==> config.mk <==
export PLATFORM = ihp-sg13g2
export DESIGN_NAME = bpd_request_tracker
export DESIGN_NICKNAME = d
export VERILOG_FILES = /design/src/rtl/bpd_request_tracker.sv
export SDC_FILE = /design/constraint.sdc
export NUM_CORES = 1
export LEC_CHECK = 0
export BUFFER_PORTS_ARGS = -buffer_cell sg13g2_buf_1
export CORE_UTILIZATION = 59
export DETAILED_ROUTE_END_ITERATION = 10
export HOLD_SLACK_MARGIN = 0.12
export PLACE_DENSITY = 0.78
export SYNTH_ARGS = -nofsm -noshare
export SYNTH_HDL_FRONTEND = slang
export SYNTH_SLANG_ARGS = --single-unit
==> constraint.sdc <==
create_clock -name clock -period 1.82 [get_ports clock]
set_input_delay 0.364 -clock clock [delete_from_list [all_inputs] [get_ports clock]]
set_output_delay 0.364 -clock clock [all_outputs]
set_load 0.01 [all_outputs]
==> src/rtl/bpd_request_tracker.sv <==
// bpd_request_tracker
//   Core-side initiator for the branch-predictor harness. Each branch PC
//   accepted from fetch is sent to the harness as a prediction request. The
//   harness answers one cycle later, and that answer goes back to fetch
//   together with the tracking-queue slot it occupies. The prediction is kept
//   in an in-order queue until the branch resolves. Resolution drives the
//   harness update channel and the mispredict statistics.
//
// Ports
//   clock, reset           : clock; asynchronous active-low reset
//   fetch_valid/fetch_pc   : branch offered by fetch
//   fetch_ready            : tracker takes the branch this cycle
//   req_valid/req_pc       : harness prediction request (combinational)
//   req_taken              : harness prediction, valid the cycle after req_valid
//   pred_valid/pred_taken  : prediction returned to fetch
//   pred_tag               : queue slot holding that prediction
//   resolve_valid/_taken   : oldest outstanding branch resolved, actual direction
//   flush                  : drop every outstanding prediction
//   update_valid/_pc/_taken: harness training strobe (registered)
//   mispredict             : qualifies update_valid, prediction != actual
//   resolve_err            : resolve seen with an empty queue
//   branch_count           : resolved branches, saturating
//   mispredict_count       : mispredicted branches, saturating
//
// Handshake: a fetch transfer happens in every cycle where fetch_valid and
// fetch_ready are both high. fetch_ready does not depend on fetch_valid.
// fetch_pc must stay stable while fetch_valid is high and fetch_ready is low.
// The request channel has no back-pressure, so req_valid is exactly the
// transfer. The update channel is a one-cycle strobe that needs no
// acknowledgement.

module bpd_request_tracker #(
  parameter int DEPTH = 8,
  parameter int PC_W  = 64,
  parameter int CNT_W = 32
) (
  input  logic                     clock,
  input  logic                     reset,
  input  logic                     fetch_valid,
  input  logic [PC_W-1:0]          fetch_pc,
  output logic                     fetch_ready,
  output logic                     req_valid,
  output logic [PC_W-1:0]          req_pc,
  input  logic                     req_taken,
  output logic                     pred_valid,
  output logic                     pred_taken,
  output logic [$clog2(DEPTH)-1:0] pred_tag,
  input  logic                     resolve_valid,
  input  logic                     resolve_taken,
  input  logic                     flush,
  output logic                     update_valid,
  output logic [PC_W-1:0]          update_pc,
  output logic                     update_taken,
  output logic                     mispredict,
  output logic                     resolve_err,
  output logic [CNT_W-1:0]         branch_count,
  output logic [CNT_W-1:0]         mispredict_count
);

  localparam int AW = $clog2(DEPTH);
  localparam logic [AW:0] DEPTH_OCC = (AW+1)'(DEPTH);

  // Low in the first cycle after reset releases, so fetch_ready and req_pc
  // stay 0 until the first clock edge after release.
  logic            active;

  logic [AW-1:0]   head;
  logic [AW-1:0]   tail;
  logic [AW:0]     count;
  logic            s1_valid;
  logic [PC_W-1:0] s1_pc;

  logic [PC_W-1:0] pc_mem [DEPTH];
  logic [DEPTH-1:0] taken_mem;

  logic [AW:0]     occupancy;
  logic            do_write;
  logic            do_pop;
  logic            head_mismatch;

  always_comb begin
    occupancy     = '0;
    fetch_ready   = 1'b0;
    req_valid     = 1'b0;
    req_pc        = '0;
    do_write      = 1'b0;
    do_pop        = 1'b0;
    pred_valid    = 1'b0;
    pred_taken    = 1'b0;
    pred_tag      = '0;
    head_mismatch = 1'b0;

    // Slots are reserved at acceptance. The entry still in s1 counts here,
    // so the queue can never overflow.
    occupancy   = count + {{AW{1'b0}}, s1_valid};
    fetch_ready = active && (occupancy < DEPTH_OCC) && !flush;
    req_valid   = fetch_valid && fetch_ready;
    req_pc      = active ? fetch_pc : '0;

    // During flush, the prediction in s1 is discarded rather than written.
    do_write    = s1_valid && !flush;
    // count covers written entries only. A resolve that arrives while the
    // first entry is still in s1 finds the queue empty.
    do_pop      = resolve_valid && (count != '0);

    pred_valid  = s1_valid && !flush;
    pred_taken  = s1_valid && req_taken;
    pred_tag    = tail;

    head_mismatch = taken_mem[head] != resolve_taken;
  end

  // Queue storage holds no reset-dependent state.
  always_ff @(posedge clock) begin
    if (do_write) begin
      pc_mem[tail]    <= s1_pc;
      taken_mem[tail] <= req_taken;
    end
  end

  always_ff @(posedge clock or negedge reset) begin
    if (!reset) begin
      active           <= 1'b0;
      head             <= '0;
      tail             <= '0;
      count            <= '0;
      s1_valid         <= 1'b0;
      s1_pc            <= '0;
      update_valid     <= 1'b0;
      update_pc        <= '0;
      update_taken     <= 1'b0;
      mispredict       <= 1'b0;
      resolve_err      <= 1'b0;
      branch_count     <= '0;
      mispredict_count <= '0;
    end else begin
      active   <= 1'b1;

      // fetch_ready is already low during flush, so this also clears s1.
      s1_valid <= req_valid;
      if (req_valid) begin
        s1_pc <= fetch_pc;
      end

      if (do_write) begin
        tail <= tail + AW'(1);
      end

      // A pop in the flush cycle is still reported. The flush then makes the
      // queue empty at the current tail.
      if (flush) begin
        head  <= tail;
        count <= '0;
      end else begin
        if (do_pop) begin
          head <= head + AW'(1);
        end
        case ({do_write, do_pop})
          2'b10:   count <= count + (AW+1)'(1);
          2'b01:   count <= count - (AW+1)'(1);
          default: count <= count;
        endcase
      end

      update_valid <= do_pop;
      update_pc    <= do_pop ? pc_mem[head] : '0;
      update_taken <= do_pop && resolve_taken;
      mispredict   <= do_pop && head_mismatch;
      resolve_err  <= resolve_valid && (count == '0);

      if (do_pop) begin
        if (branch_count != {CNT_W{1'b1}}) begin
          branch_count <= branch_count + CNT_W'(1);
        end
        if (head_mismatch && (mispredict_count != {CNT_W{1'b1}})) begin
          mispredict_count <= mispredict_count + CNT_W'(1);
        end
      end
    end
  end

endmodule

==> results_dict.tcl, run 1 <==
set metrics [dict create \
    track_usage_pct 11.1 \
    drtIter0Drc 835 \
    clock_sinks 728 \
    fin_nets 3273 \
    num_io_pins 274 \
    vias 19200 \
    clock_skew_ns 0.0113 \
    postRouteAntennaNets 0 \
    viasPerCell 5.98 \
    min_to "s1_pc[47]" \
    violations "max-fanout violations" \
    hold_buffers 0 \
    cts_tree "done" \
    netlist_area_um2 58400 \
    slew_viol_final 0 \
    start_util_pct 60.0 \
    worstPathArrival_ns 1.93 \
    antenna_cells 0 \
    r2r-start "head[0]" \
    clkTransAtPathRegs_ns 0.03 \
    rr_worst_depth 6 \
    cp_max_fo 8 \
    dr_wl_metal3_um 46100 \
    crit_type "flop to flop" \
    coreArea_um2 97300 \
    syn_area_per_cell_um2 26.4 \
    powerDensity_nw_per_um2 745 \
    htree_levels 4 \
    required_ns 2.04 \
    maxSlewHeadroom_pct 78.0 \
    antenna_found_initial 0 \
    grt_pass1_vias 21100 \
    io_buffers 273 \
    max-cap-violations 0 \
    die_area_um2 122000 \
    syn_inst 2207 \
    hold_path_class "primary input to flop" \
    worst_slew_pin_slew_ns 0.553 \
    insertion_delay_ns 0.35 \
    fin_cells 3205 \
    wl_um 105000 \
    taps 0 \
    clock_path_buffers 3 \
    hold_viol 0 \
    synth.distinct_cells 36 \
    crit_chain "buf_1 > buf_2 > buf_1 > mux4_1 > nand2_1 > a21oi_1" \
    setup_tns_ns 0 \
    synthFlopType "dfrbpq_1" \
    overflow 0 \
    fmax_ghz 0.584 \
    drive_above_1_share_pct 7.11 \
    min_period_over_period_pct 94.1 \
    end_kind "flop" \
    status "complete, but fails checks" \
    yosysWarningCount 1 \
    cts_buffers 108 \
    netlist.top_cell.by_area "dfrbpq_1" \
    num_rows 82 \
    root_buffer "buf_16" \
    leakagePower_uw 2.23 \
    grt_max_degree 17 \
    slowest_delay_ns 0.32 \
    drv_fanout 1 \
    n_fill_cell 3813 \
    wl_per_cell_um 32.6 \
    dp_cells 3090 \
    r2r_slack_ns 0.11 \
    period_minus_slack_ns 1.71 \
    dr.pass1.iters 4 \
    peakVddDrop_v 0.00940 \
    timing.rr.end "update_pc[36]" \
    slowest_stage "buf_1" \
    grt_pass1_wl_um 160000 \
    hpwl_um 78000 \
    synth_area_leaders "dfrbpq_1, mux2_1, mux4_1" \
    syn_to_final_growth_pct 20.1 \
    fp.dieH_um 350 \
    fp.dieW_um 350 \
    ys_seq_area_share_pct 61.1 \
    gp_congestion 0.506 \
    cp_common_cell "buf_1" \
    drc 0 \
    hold_path_depth 2 \
    rsz0062_at_grt "no" \
    start_kind "flop" \
    wl_metal2_um 57300 \
    setup_viol 0 \
    synth_top_area_share_pct 61.1 \
    ys_ff_latch 728 \
    holdCritStartpoint "fetch_pc[47]" \
    wl_metal4_um 1100 \
]
==> critical path: cells and delay by family (launching register included) <==
kind | cells | cell delay (ns)
multiplexers | 1 | 0.31
flip-flops | 1 | 0.28
AO/OA/AOI/OAI | 1 | 0.06
buffers and inverters | 3 | 0.88
AND/OR/NAND/NOR | 1 | 0.05
==> synth_stat cells (4+ instances only) <==
cell type	number
nand2_1	93
mux2_1	593
nor4_2	5
buf_8	4
and3_1	8
buf_1	147
and4_1	8
nand2b_1	70
nand4_1	13
dfrbpq_1	728
nor2_1	24
mux4_1	129
or2_1	5
buf_4	17
nor4_1	5
nor3_1	13
nor2b_1	4
buf_2	66
o21ai_1	4
a21oi_1	80
nand3_1	29
inv_1	16
xor2_1	15
and2_1	72
xnor2_1	45
==> routing by layer <==
layer,part of all wire [%],vias to the layer above,track usage (%)
Metal5,0,-,0
Metal1,-,9990,-
Metal3,44,192,17.7
Metal4,1.1,0,0.100
Metal2,55,8973,27.4
==> how the worst max path moves through the flow <==
| stage | start | end | slack, ns | depth (start not counted) |
|---|---|---|---|---|
| 3_3_place_gp | flush | pc_mem[3][11] | 0.07 | 7 |
| 4_1_cts | active | req_pc[30] | 0.006 | 5 |
| 2_1_floorplan | count[0] | req_valid | 0.33 | 9 |
| 5_1_grt | head[1] | update_pc[18] | 0.005 | 7 |
| 6_report | head[0] | update_pc[36] | 0.11 | 6 |
| 3_5_place_dp | flush | pc_mem[3][15] | 0.02 | 7 |
==> state kept, by name, summed over array words and instances, names as in the netlist <==
| name | flops |
|---|---|
| mispredict | 1 |
| update_taken | 1 |
| active | 1 |
| count | 4 |
| s1_pc | 64 |
| taken_mem | 8 |
| pc_mem | 512 |
| mispredict_count | 32 |
| pred_tag | 3 |
| update_pc | 64 |
| resolve_err | 1 |
| head | 3 |
| branch_count | 32 |
| s1_valid | 1 |
| update_valid | 1 |
==> area by class of cell <==
type	instances	area [um2]	share of cell area (%)
clock buffer	113	5130	7.32
inverter	17	94.3	0.135
multi-input combinational	1227	20600	29.4
sequential	728	35700	50.9
tie	521	3780	5.40
timing repair buffer	599	4800	6.85
==> logic make-up after synthesis <==
group / after synthesis / synth area share [%]
compound gates: 88 / 1.39
xor+xnor: 60 / 1.49
buf+inv: 251 / 3.60
flops: 728 / 61.1
mux: 722 / 26.9
other cells: 1 / 0.0124
simple gates: 357 / 5.53
==> cells in the final DEF (no fill, tap or decap), types with 13 or more instances in the layout <==
master / instances
xnor2_1: 45
dfrbpq_1: 726
nand2b_1: 70
buf_2: 77
nand3_1: 29
xor2_1: 15
tiehi: 521
inv_1: 16
and2_1: 72
nor2_1: 24
buf_1: 498
nand4_1: 13
mux4_1: 129
nand2_1: 92
a21oi_1: 80
buf_16: 114
mux2_1: 593
==> timing repair <==
action                     CTS  global route
pin swaps                    0             2
resized for setup            8             6
setup buffers                0             2
setup endpoints to repair   16            16
==> through the flow <==
step	hold slack [ns]	util, %	cell area, um2	worst slack [ns]	total power (uW)
detailed placement	0.282	66.7	64900	0.0172	38700
finish	0.217	72.0	70100	0.108	52200
global route	0.143	72.0	70100	0.00479	53800
floorplan	0.290	-	62100	0.334	36100
global placement	0.276	66.7	64900	0.0671	38300
CTS	0.152	72.0	70000	0.00556	52300
==> power by group <==
group,switching (uW),internal [uW]
clock,4620,9010
combinational,3840,5900
sequential,1530,27300
total,10000,42200
No activity file was read; power rests on OpenSTA's default activity.
==> inputs of run 2 (changes only) <==
--- a/config.mk
+++ b/config.mk
@@ -5,6 +5,7 @@
 export SDC_FILE = /design/constraint.sdc
 export NUM_CORES = 1
 export LEC_CHECK = 0
+export ABC_AREA = 1
 export BUFFER_PORTS_ARGS = -buffer_cell sg13g2_buf_1
 export CORE_UTILIZATION = 59
 export DETAILED_ROUTE_END_ITERATION = 10
==> run 2 against run 1 <==
The flow finishes with violations (max-fanout violations, negative setup slack); global-route usage is 1.7 points higher; first-iteration DRC count is 91% higher; clock-buffer cell count stayed put; register-to-register slack got worse by 0.58 ns; critical endpoint is now mispredict_count[2]; worst hold slack got worse by 0.018 ns; final cell count is 51% higher; sequential power grew 14%; worst setup slack worse by 0.58 ns; total power rose by 15%; synthesized cell count up 61%; maximum frequency decreased by 25%.
==> results_dict.tcl, run 2 <==
set metrics [dict create \
    status "complete, but fails checks" \
    violations "max-fanout violations, negative setup slack" \
    root_buffer "buf_16" \
    dp_cells 4654 \
    dr.pass1.iters 5 \
    largest_register_ffs 512 \
    pre_cts_ws_ns -0.302 \
    fp.dieW_um 353 \
    synthSimpleGateAreaFrac_pct 21.7 \
    fp.dieH_um 353 \
    critPathLaunch "mispredict_count[1]" \
    reg.largest.list "pc_mem x512, s1_pc x64, update_pc x64" \
    wl_per_cell_um 25.7 \
    taps 0 \
    clock_skew_ns 0.0103 \
    slew_viol_final 0 \
    fin_cells 4854 \
    powerDensity_nw_per_um2 807 \
    num_io_pins 274 \
    synthXorXnorAreaFrac_pct 0.828 \
    hold_path_class "primary input to flop" \
    drtIter0Drc 1599 \
    io_buffers 273 \
    overflow 0 \
    worstPathArrival_ns 2.52 \
    fin_nets 4922 \
    synth_comb_area_leader "simple AND/OR/NAND/NOR gates" \
    rsz0062_at_grt "yes" \
    syn_to_final_growth_pct 25.2 \
    num_rows 83 \
    mostFrequentLayoutCells "buf_1, dfrbpq_1, tiehi" \
    regMostFlops "pc_mem" \
    grt_max_degree 17 \
    maxSlewHeadroom_pct 89.0 \
    synth.distinct_cells 29 \
    crit_type "flop to flop" \
    die_area_um2 124000 \
    peakVddDrop_v 0.0355 \
    track_usage_pct 12.8 \
    start_util_pct 59.9 \
    cp_max_fo 8 \
    setup_slack_ns -0.473 \
    synthFlopType "dfrbpq_1" \
    coreArea_um2 99500 \
    grt_pass1_vias 28300 \
    postRouteAntennaNets 0 \
    syn_inst 3564 \
    netlist.top_cell.by_area "dfrbpq_1" \
    antenna_cells 0 \
    layout_commonest_cell "buf_1" \
    ys_ff_latch 728 \
    viasPerCell 5.82 \
    cts_tree "done" \
    synth_top_area_share_pct 59.9 \
    r2r-start "mispredict_count[1]" \
    vias 28200 \
    insertion_delay_ns 0.35 \
    dpl_cell_area_um2 68300 \
    drc 0 \
    synth_area_leaders "dfrbpq_1, nand2_1, a21oi_1" \
    fmax_ghz 0.436 \
    end_kind "flop" \
    yosysWarningCount 1 \
    drv_fanout 1 \
    htree_levels 4 \
    netlist_top_cells_count "dfrbpq_1, nand2_1, a21oi_1, o21ai_1, nand3_1" \
    netlist_area_um2 59600 \
    clock_path_buffers 3 \
    ys_seq_area_share_pct 59.9 \
    synth_mux_area_share_pct 0 \
    clock_sinks 728 \
    n_fill_cell 4234 \
    antenna_found_initial 0 \
    required_ns 2.05 \
    syn_area_per_cell_um2 16.7 \
    gp_congestion 0.528 \
    hold_buffers 0 \
    clkTransAtPathRegs_ns 0.03 \
    synth_compound_area_share_pct 12.1 \
    grt_pass1_wl_um 193000 \
    drive_above_1_share_pct 8.14 \
    min_period_over_period_pct 126 \
    cts_buffers 108 \
    timing.rr.end "mispredict_count[2]" \
    rr_worst_depth 17 \
    max-cap-violations 0 \
    worst_slew_pin_slew_ns 0.276 \
    postLayoutCellArea_um2 74600 \
    leakagePower_uw 2.07 \
    r2r_slack_ns -0.47 \
    start_kind "flop" \
    setup_viol 55 \
    period_minus_slack_ns 2.29 \
    crit_path_end "mispredict_count[2]" \
    hpwl_um 88800 \
    synth_most_common_cell "dfrbpq_1" \
    hold_viol 0 \
    wl_um 125000 \
]
[run 2: changes by cell type in the layout (fill, tap and decap cells not counted), moves of 56 or more]
cell / before / now
and2_1: 72 / 1
inv_1: 16 / 184
nand2_2: 2 / 62
mux2_1: 593 / 0
nor2_1: 24 / 285
and3_1: 8 / 64
nand2_1: 92 / 491
mux4_1: 129 / 0
o21ai_1: 4 / 346
nand2b_1: 70 / 266
a21oi_1: 80 / 344
buf_1: 498 / 774
a22oi_1: 2 / 78
nand3_1: 29 / 308
[run 2: timing repair]
item,4_1_cts,5_1_grt
setup buffers,124,29
resized for setup,30,88
cloned,0,0
pin swaps,5,26
endpoints found under the setup margin,39,83
[run 2: critical path, cell delays in order (launching register included)]
cell      delay, ns
dfrbpq_2       0.19
nand2_2        0.07
nor3_2         0.12
buf_1          0.10
nand4_1        0.13
nor3_2         0.11
nand4_1        0.17
nor3_2         0.13
nand4_1        0.18
nor3_2         0.11
nand4_1        0.18
nor3_2         0.13
nand4_1        0.11
buf_2          0.12
buf_8          0.10
buf_8          0.09
nand3_1        0.05
nand2_1        0.07
[run 2: worst min-delay path by stage]
stage,start,to,slack (ns),cells past startpoint
4_1_cts,fetch_pc[13],s1_pc[13],0.14,3
2_1_floorplan,pc_mem[0][0],pc_mem[0][0],0.27,2
3_5_place_dp,pc_mem[4][60],pc_mem[4][60],0.28,2
5_1_grt,fetch_valid,s1_valid,0.12,3
3_3_place_gp,pc_mem[4][6],pc_mem[4][6],0.27,2
6_report,fetch_valid,s1_valid,0.20,3
[run 2: where the power goes]
group	internal (uW)	switching, uW
clock network	9010	4680
registers	30800	2080
logic	5350	8220
total	45200	15000
[run 2: cell type report]
class	count	area [um2]	share of cell area [%]
clock buffers	113	5130	6.87
repair buffers	939	8000	10.7
flip-flops and latches	728	35700	47.8
multi-input cells	2361	20900	28.1
tie cells	521	3780	5.07
inverters	192	1070	1.43
[run 2: layer usage]
metal / GRT usage [%] / part of all wire, % / up-vias / wire length [um]
Metal1: - / - / 14400 / -
Metal2: 31.1 / 51 / 12900 / 63300
Metal3: 20.5 / 44 / 892 / 55300
Metal4: 0.578 / 4.8 / 18 / 5940
Metal5: 0 / 0.077 / - / 96
[run 2: logic make-up (layout without fill, tap and decap cells)]
logic type / count (synthesis) / count (layout)
simple gates: 1549 / 1549
compound gates: 778 / 778
flops: 728 / 728
buf+inv: 474 / 1244
xor+xnor: 34 / 34
other cells: 1 / 521
[run 2: stage by stage]
| stage | util (%) | setup TNS (ns) | hold slack (ns) | power (uW) |
|---|---|---|---|---|
| floorplan | - | -17.95 | 0.266 | 41200 |
| global placement | 68.6 | -6.38 | 0.274 | 45500 |
| detailed placement | 68.6 | -8.69 | 0.278 | 46100 |
| CTS | 74.7 | -8.22 | 0.137 | 59900 |
| global route | 74.9 | -25.87 | 0.123 | 62800 |
| finish | 74.9 | -18.16 | 0.198 | 60200 |
==> inputs of run 3 (changes only) <==
--- a/config.mk
+++ b/config.mk
@@ -9,6 +9,7 @@
 export BUFFER_PORTS_ARGS = -buffer_cell sg13g2_buf_1
 export CORE_UTILIZATION = 59
 export DETAILED_ROUTE_END_ITERATION = 10
+export GPL_TIMING_DRIVEN = 0
 export HOLD_SLACK_MARGIN = 0.12
 export PLACE_DENSITY = 0.78
 export SYNTH_ARGS = -nofsm -noshare
==> run 3 against run 2 <==
The flow still finishes with violations (max-fanout violations, negative setup slack); wire length up 36%; worst setup slack worse by 0.38 ns; non-clock buffer count up 67; clock power about the same; sequential share of layout area down 0.43 points; critical endpoint is now mispredict_count[22].
==> results_dict.tcl, run 3 (synthesis results as in run 2) <==
set metrics [dict create \
    wl_um 170000 \
    mostFrequentLayoutCells "buf_1, dfrbpq_1, tiehi" \
    drc 0 \
    dp_cells 4686 \
    slew_viol_final 0 \
    num_rows 83 \
    clock_sinks 728 \
    wl_metal4_um 15700 \
    num_io_pins 274 \
    drive_above_1_share_pct 8.27 \
    viasPerCell 6.29 \
    antenna_found_initial 0 \
    start_util_pct 59.9 \
    min_period_over_period_pct 147 \
    grt_pass1_vias 30100 \
    gp_congestion 0.524 \
    layout_commonest_cell "buf_1" \
    violations "max-fanout violations, negative setup slack" \
    setup_viol 63 \
    max-cap-violations 0 \
    rsz0062_at_grt "yes" \
    dr.pass1.iters 5 \
    fp.dieH_um 353 \
    setup_slack_ns -0.854 \
    dr_wl_metal3_um 76800 \
    clock_path_buffers 3 \
    grt_pass1_wl_um 242000 \
    coreArea_um2 99500 \
    peakVddDrop_v 0.0226 \
    io_buffers 272 \
    maxSlewHeadroom_pct 85.8 \
    vias 31000 \
    leakagePower_uw 2.06 \
    setup_tns_ns -31.37 \
    powerDensity_nw_per_um2 832 \
    dpl_cell_area_um2 67800 \
    wl_per_cell_um 34.4 \
    hold_viol 0 \
    insertion_delay_ns 0.36 \
    drtIter0Drc 2657 \
    hpwl_um 123000 \
    worst_slew_pin_slew_ns 0.356 \
    fin_nets 4989 \
    overflow 0 \
    reg.largest.list "pc_mem x512, s1_pc x64, update_pc x64" \
    track_usage_pct 17.1 \
    largest_register_ffs 512 \
    required_ns 2.05 \
    hold_path_class "primary input to flop" \
    wl_metal2_um 76000 \
    root_buffer "buf_16" \
    postLayoutCellArea_um2 75300 \
    crit_type "flop to flop" \
    worstPathArrival_ns 2.90 \
    syn_to_final_growth_pct 26.4 \
    fin_cells 4922 \
    die_area_um2 124000 \
    htree_levels 4 \
    start_kind "flop" \
    grt_max_degree 17 \
    drv_fanout 1 \
    fmax_ghz 0.374 \
    cts_tree "done" \
    taps 0 \
    cts_buffers 108 \
    end_kind "flop" \
    cp_max_fo 8 \
    period_minus_slack_ns 2.67 \
    status "complete, but fails checks" \
    fp.dieW_um 353 \
    clkTransAtPathRegs_ns 0.02 \
    clock_skew_ns 0.00992 \
    regMostFlops "pc_mem" \
    postRouteAntennaNets 0 \
]
## run 3: cell types whose count changed in the layout (fill, tap and decap cells not counted), sizes merged
| cell | previous run | this run |
|---|---|---|
| buf | 1052 | 1115 |
| dlygate4sd3 | 0 | 4 |
| antennanp | 0 | 1 |
## run 3: path summary, 6_finish.rpt
check	start	to	slack (ns)	cells after the start
setup / recovery	mispredict_count[3]	mispredict_count[22]	-0.85	22
hold / removal	fetch_pc[15]	s1_pc[15]	0.20	3
setup reg to reg	mispredict_count[3]	mispredict_count[22]	-0.85	22
hold reg to reg	s1_pc[57]	pc_mem[5][57]	0.29	2
max in group asynchronous	reset	mispredict_count[20]	0.06	6
min in group asynchronous	reset	update_valid	0.62	2
## run 3: critical path: stages (launching register included)
cell and delay [ns]:
dfrbpq_2 0.21, inv_1 0.07, nor3_2 0.14, nand4_1 0.15, buf_2 0.12, nor3_2 0.10, nand4_1 0.16, buf_1 0.13
nor3_2 0.12, nand4_1 0.13, buf_2 0.12, nor3_2 0.08, nand4_1 0.17, buf_4 0.12, nor3_2 0.08, nand4_1 0.13
buf_4 0.13, nand2_2 0.05, buf_8 0.10, buf_16 0.07, buf_16 0.07, nand2_2 0.06, nand2_2 0.05
## run 3: where the power goes
group / switching [uW] / total, uW / internal (uW)
combinational: 10000 / 15900 / 5910
sequential: 2040 / 32900 / 30800
clock: 4840 / 13900 / 9010
total: 16900 / 62600 / 45700
## run 3: cell type report
| cell class | count | area (um2) |
|---|---|---|
| antenna | 1 | 5.44 |
| buffer | 270 | 2390 |
| clock buffer | 113 | 5130 |
| fill | 4078 | 24200 |
| inverter | 192 | 1100 |
| multi-input combinational | 2361 | 20900 |
| sequential | 728 | 35700 |
| tie | 521 | 3780 |
| timing repair buffer | 736 | 6330 |
## run 3: per-layer routing
metal | vias up | GRT usage [%] | share of wire, %
Metal4 | 70 | 2.35 | 9.2
Metal2 | 14500 | 38.9 | 45
Metal1 | 14600 | - | -
Metal3 | 1862 | 28.1 | 45
Metal5 | - | 0.237 | 0.65
## run 3: metrics by stage
step           setup slack (ns)  total power [uW]  util (%)  hold WS (ns)
4_1_cts                  -0.620             61500      75.2         0.120
3_3_place_gp              -4.03             45700      65.7         0.275
2_1_floorplan            -0.569             41200         -         0.266
6_report                 -0.854             62600      75.6         0.200
5_1_grt                  -0.981             64800      75.6         0.125
3_5_place_dp              -1.20             47400      68.1         0.279
## run 3: timing repair
action	CTS	global route
gates resized for setup	194	154
endpoints found under the hold margin	4	0
endpoints found under the setup margin	622	580
hold buffers	4	0
gates cloned	0	0
pin swaps	36	43
setup buffers	158	38
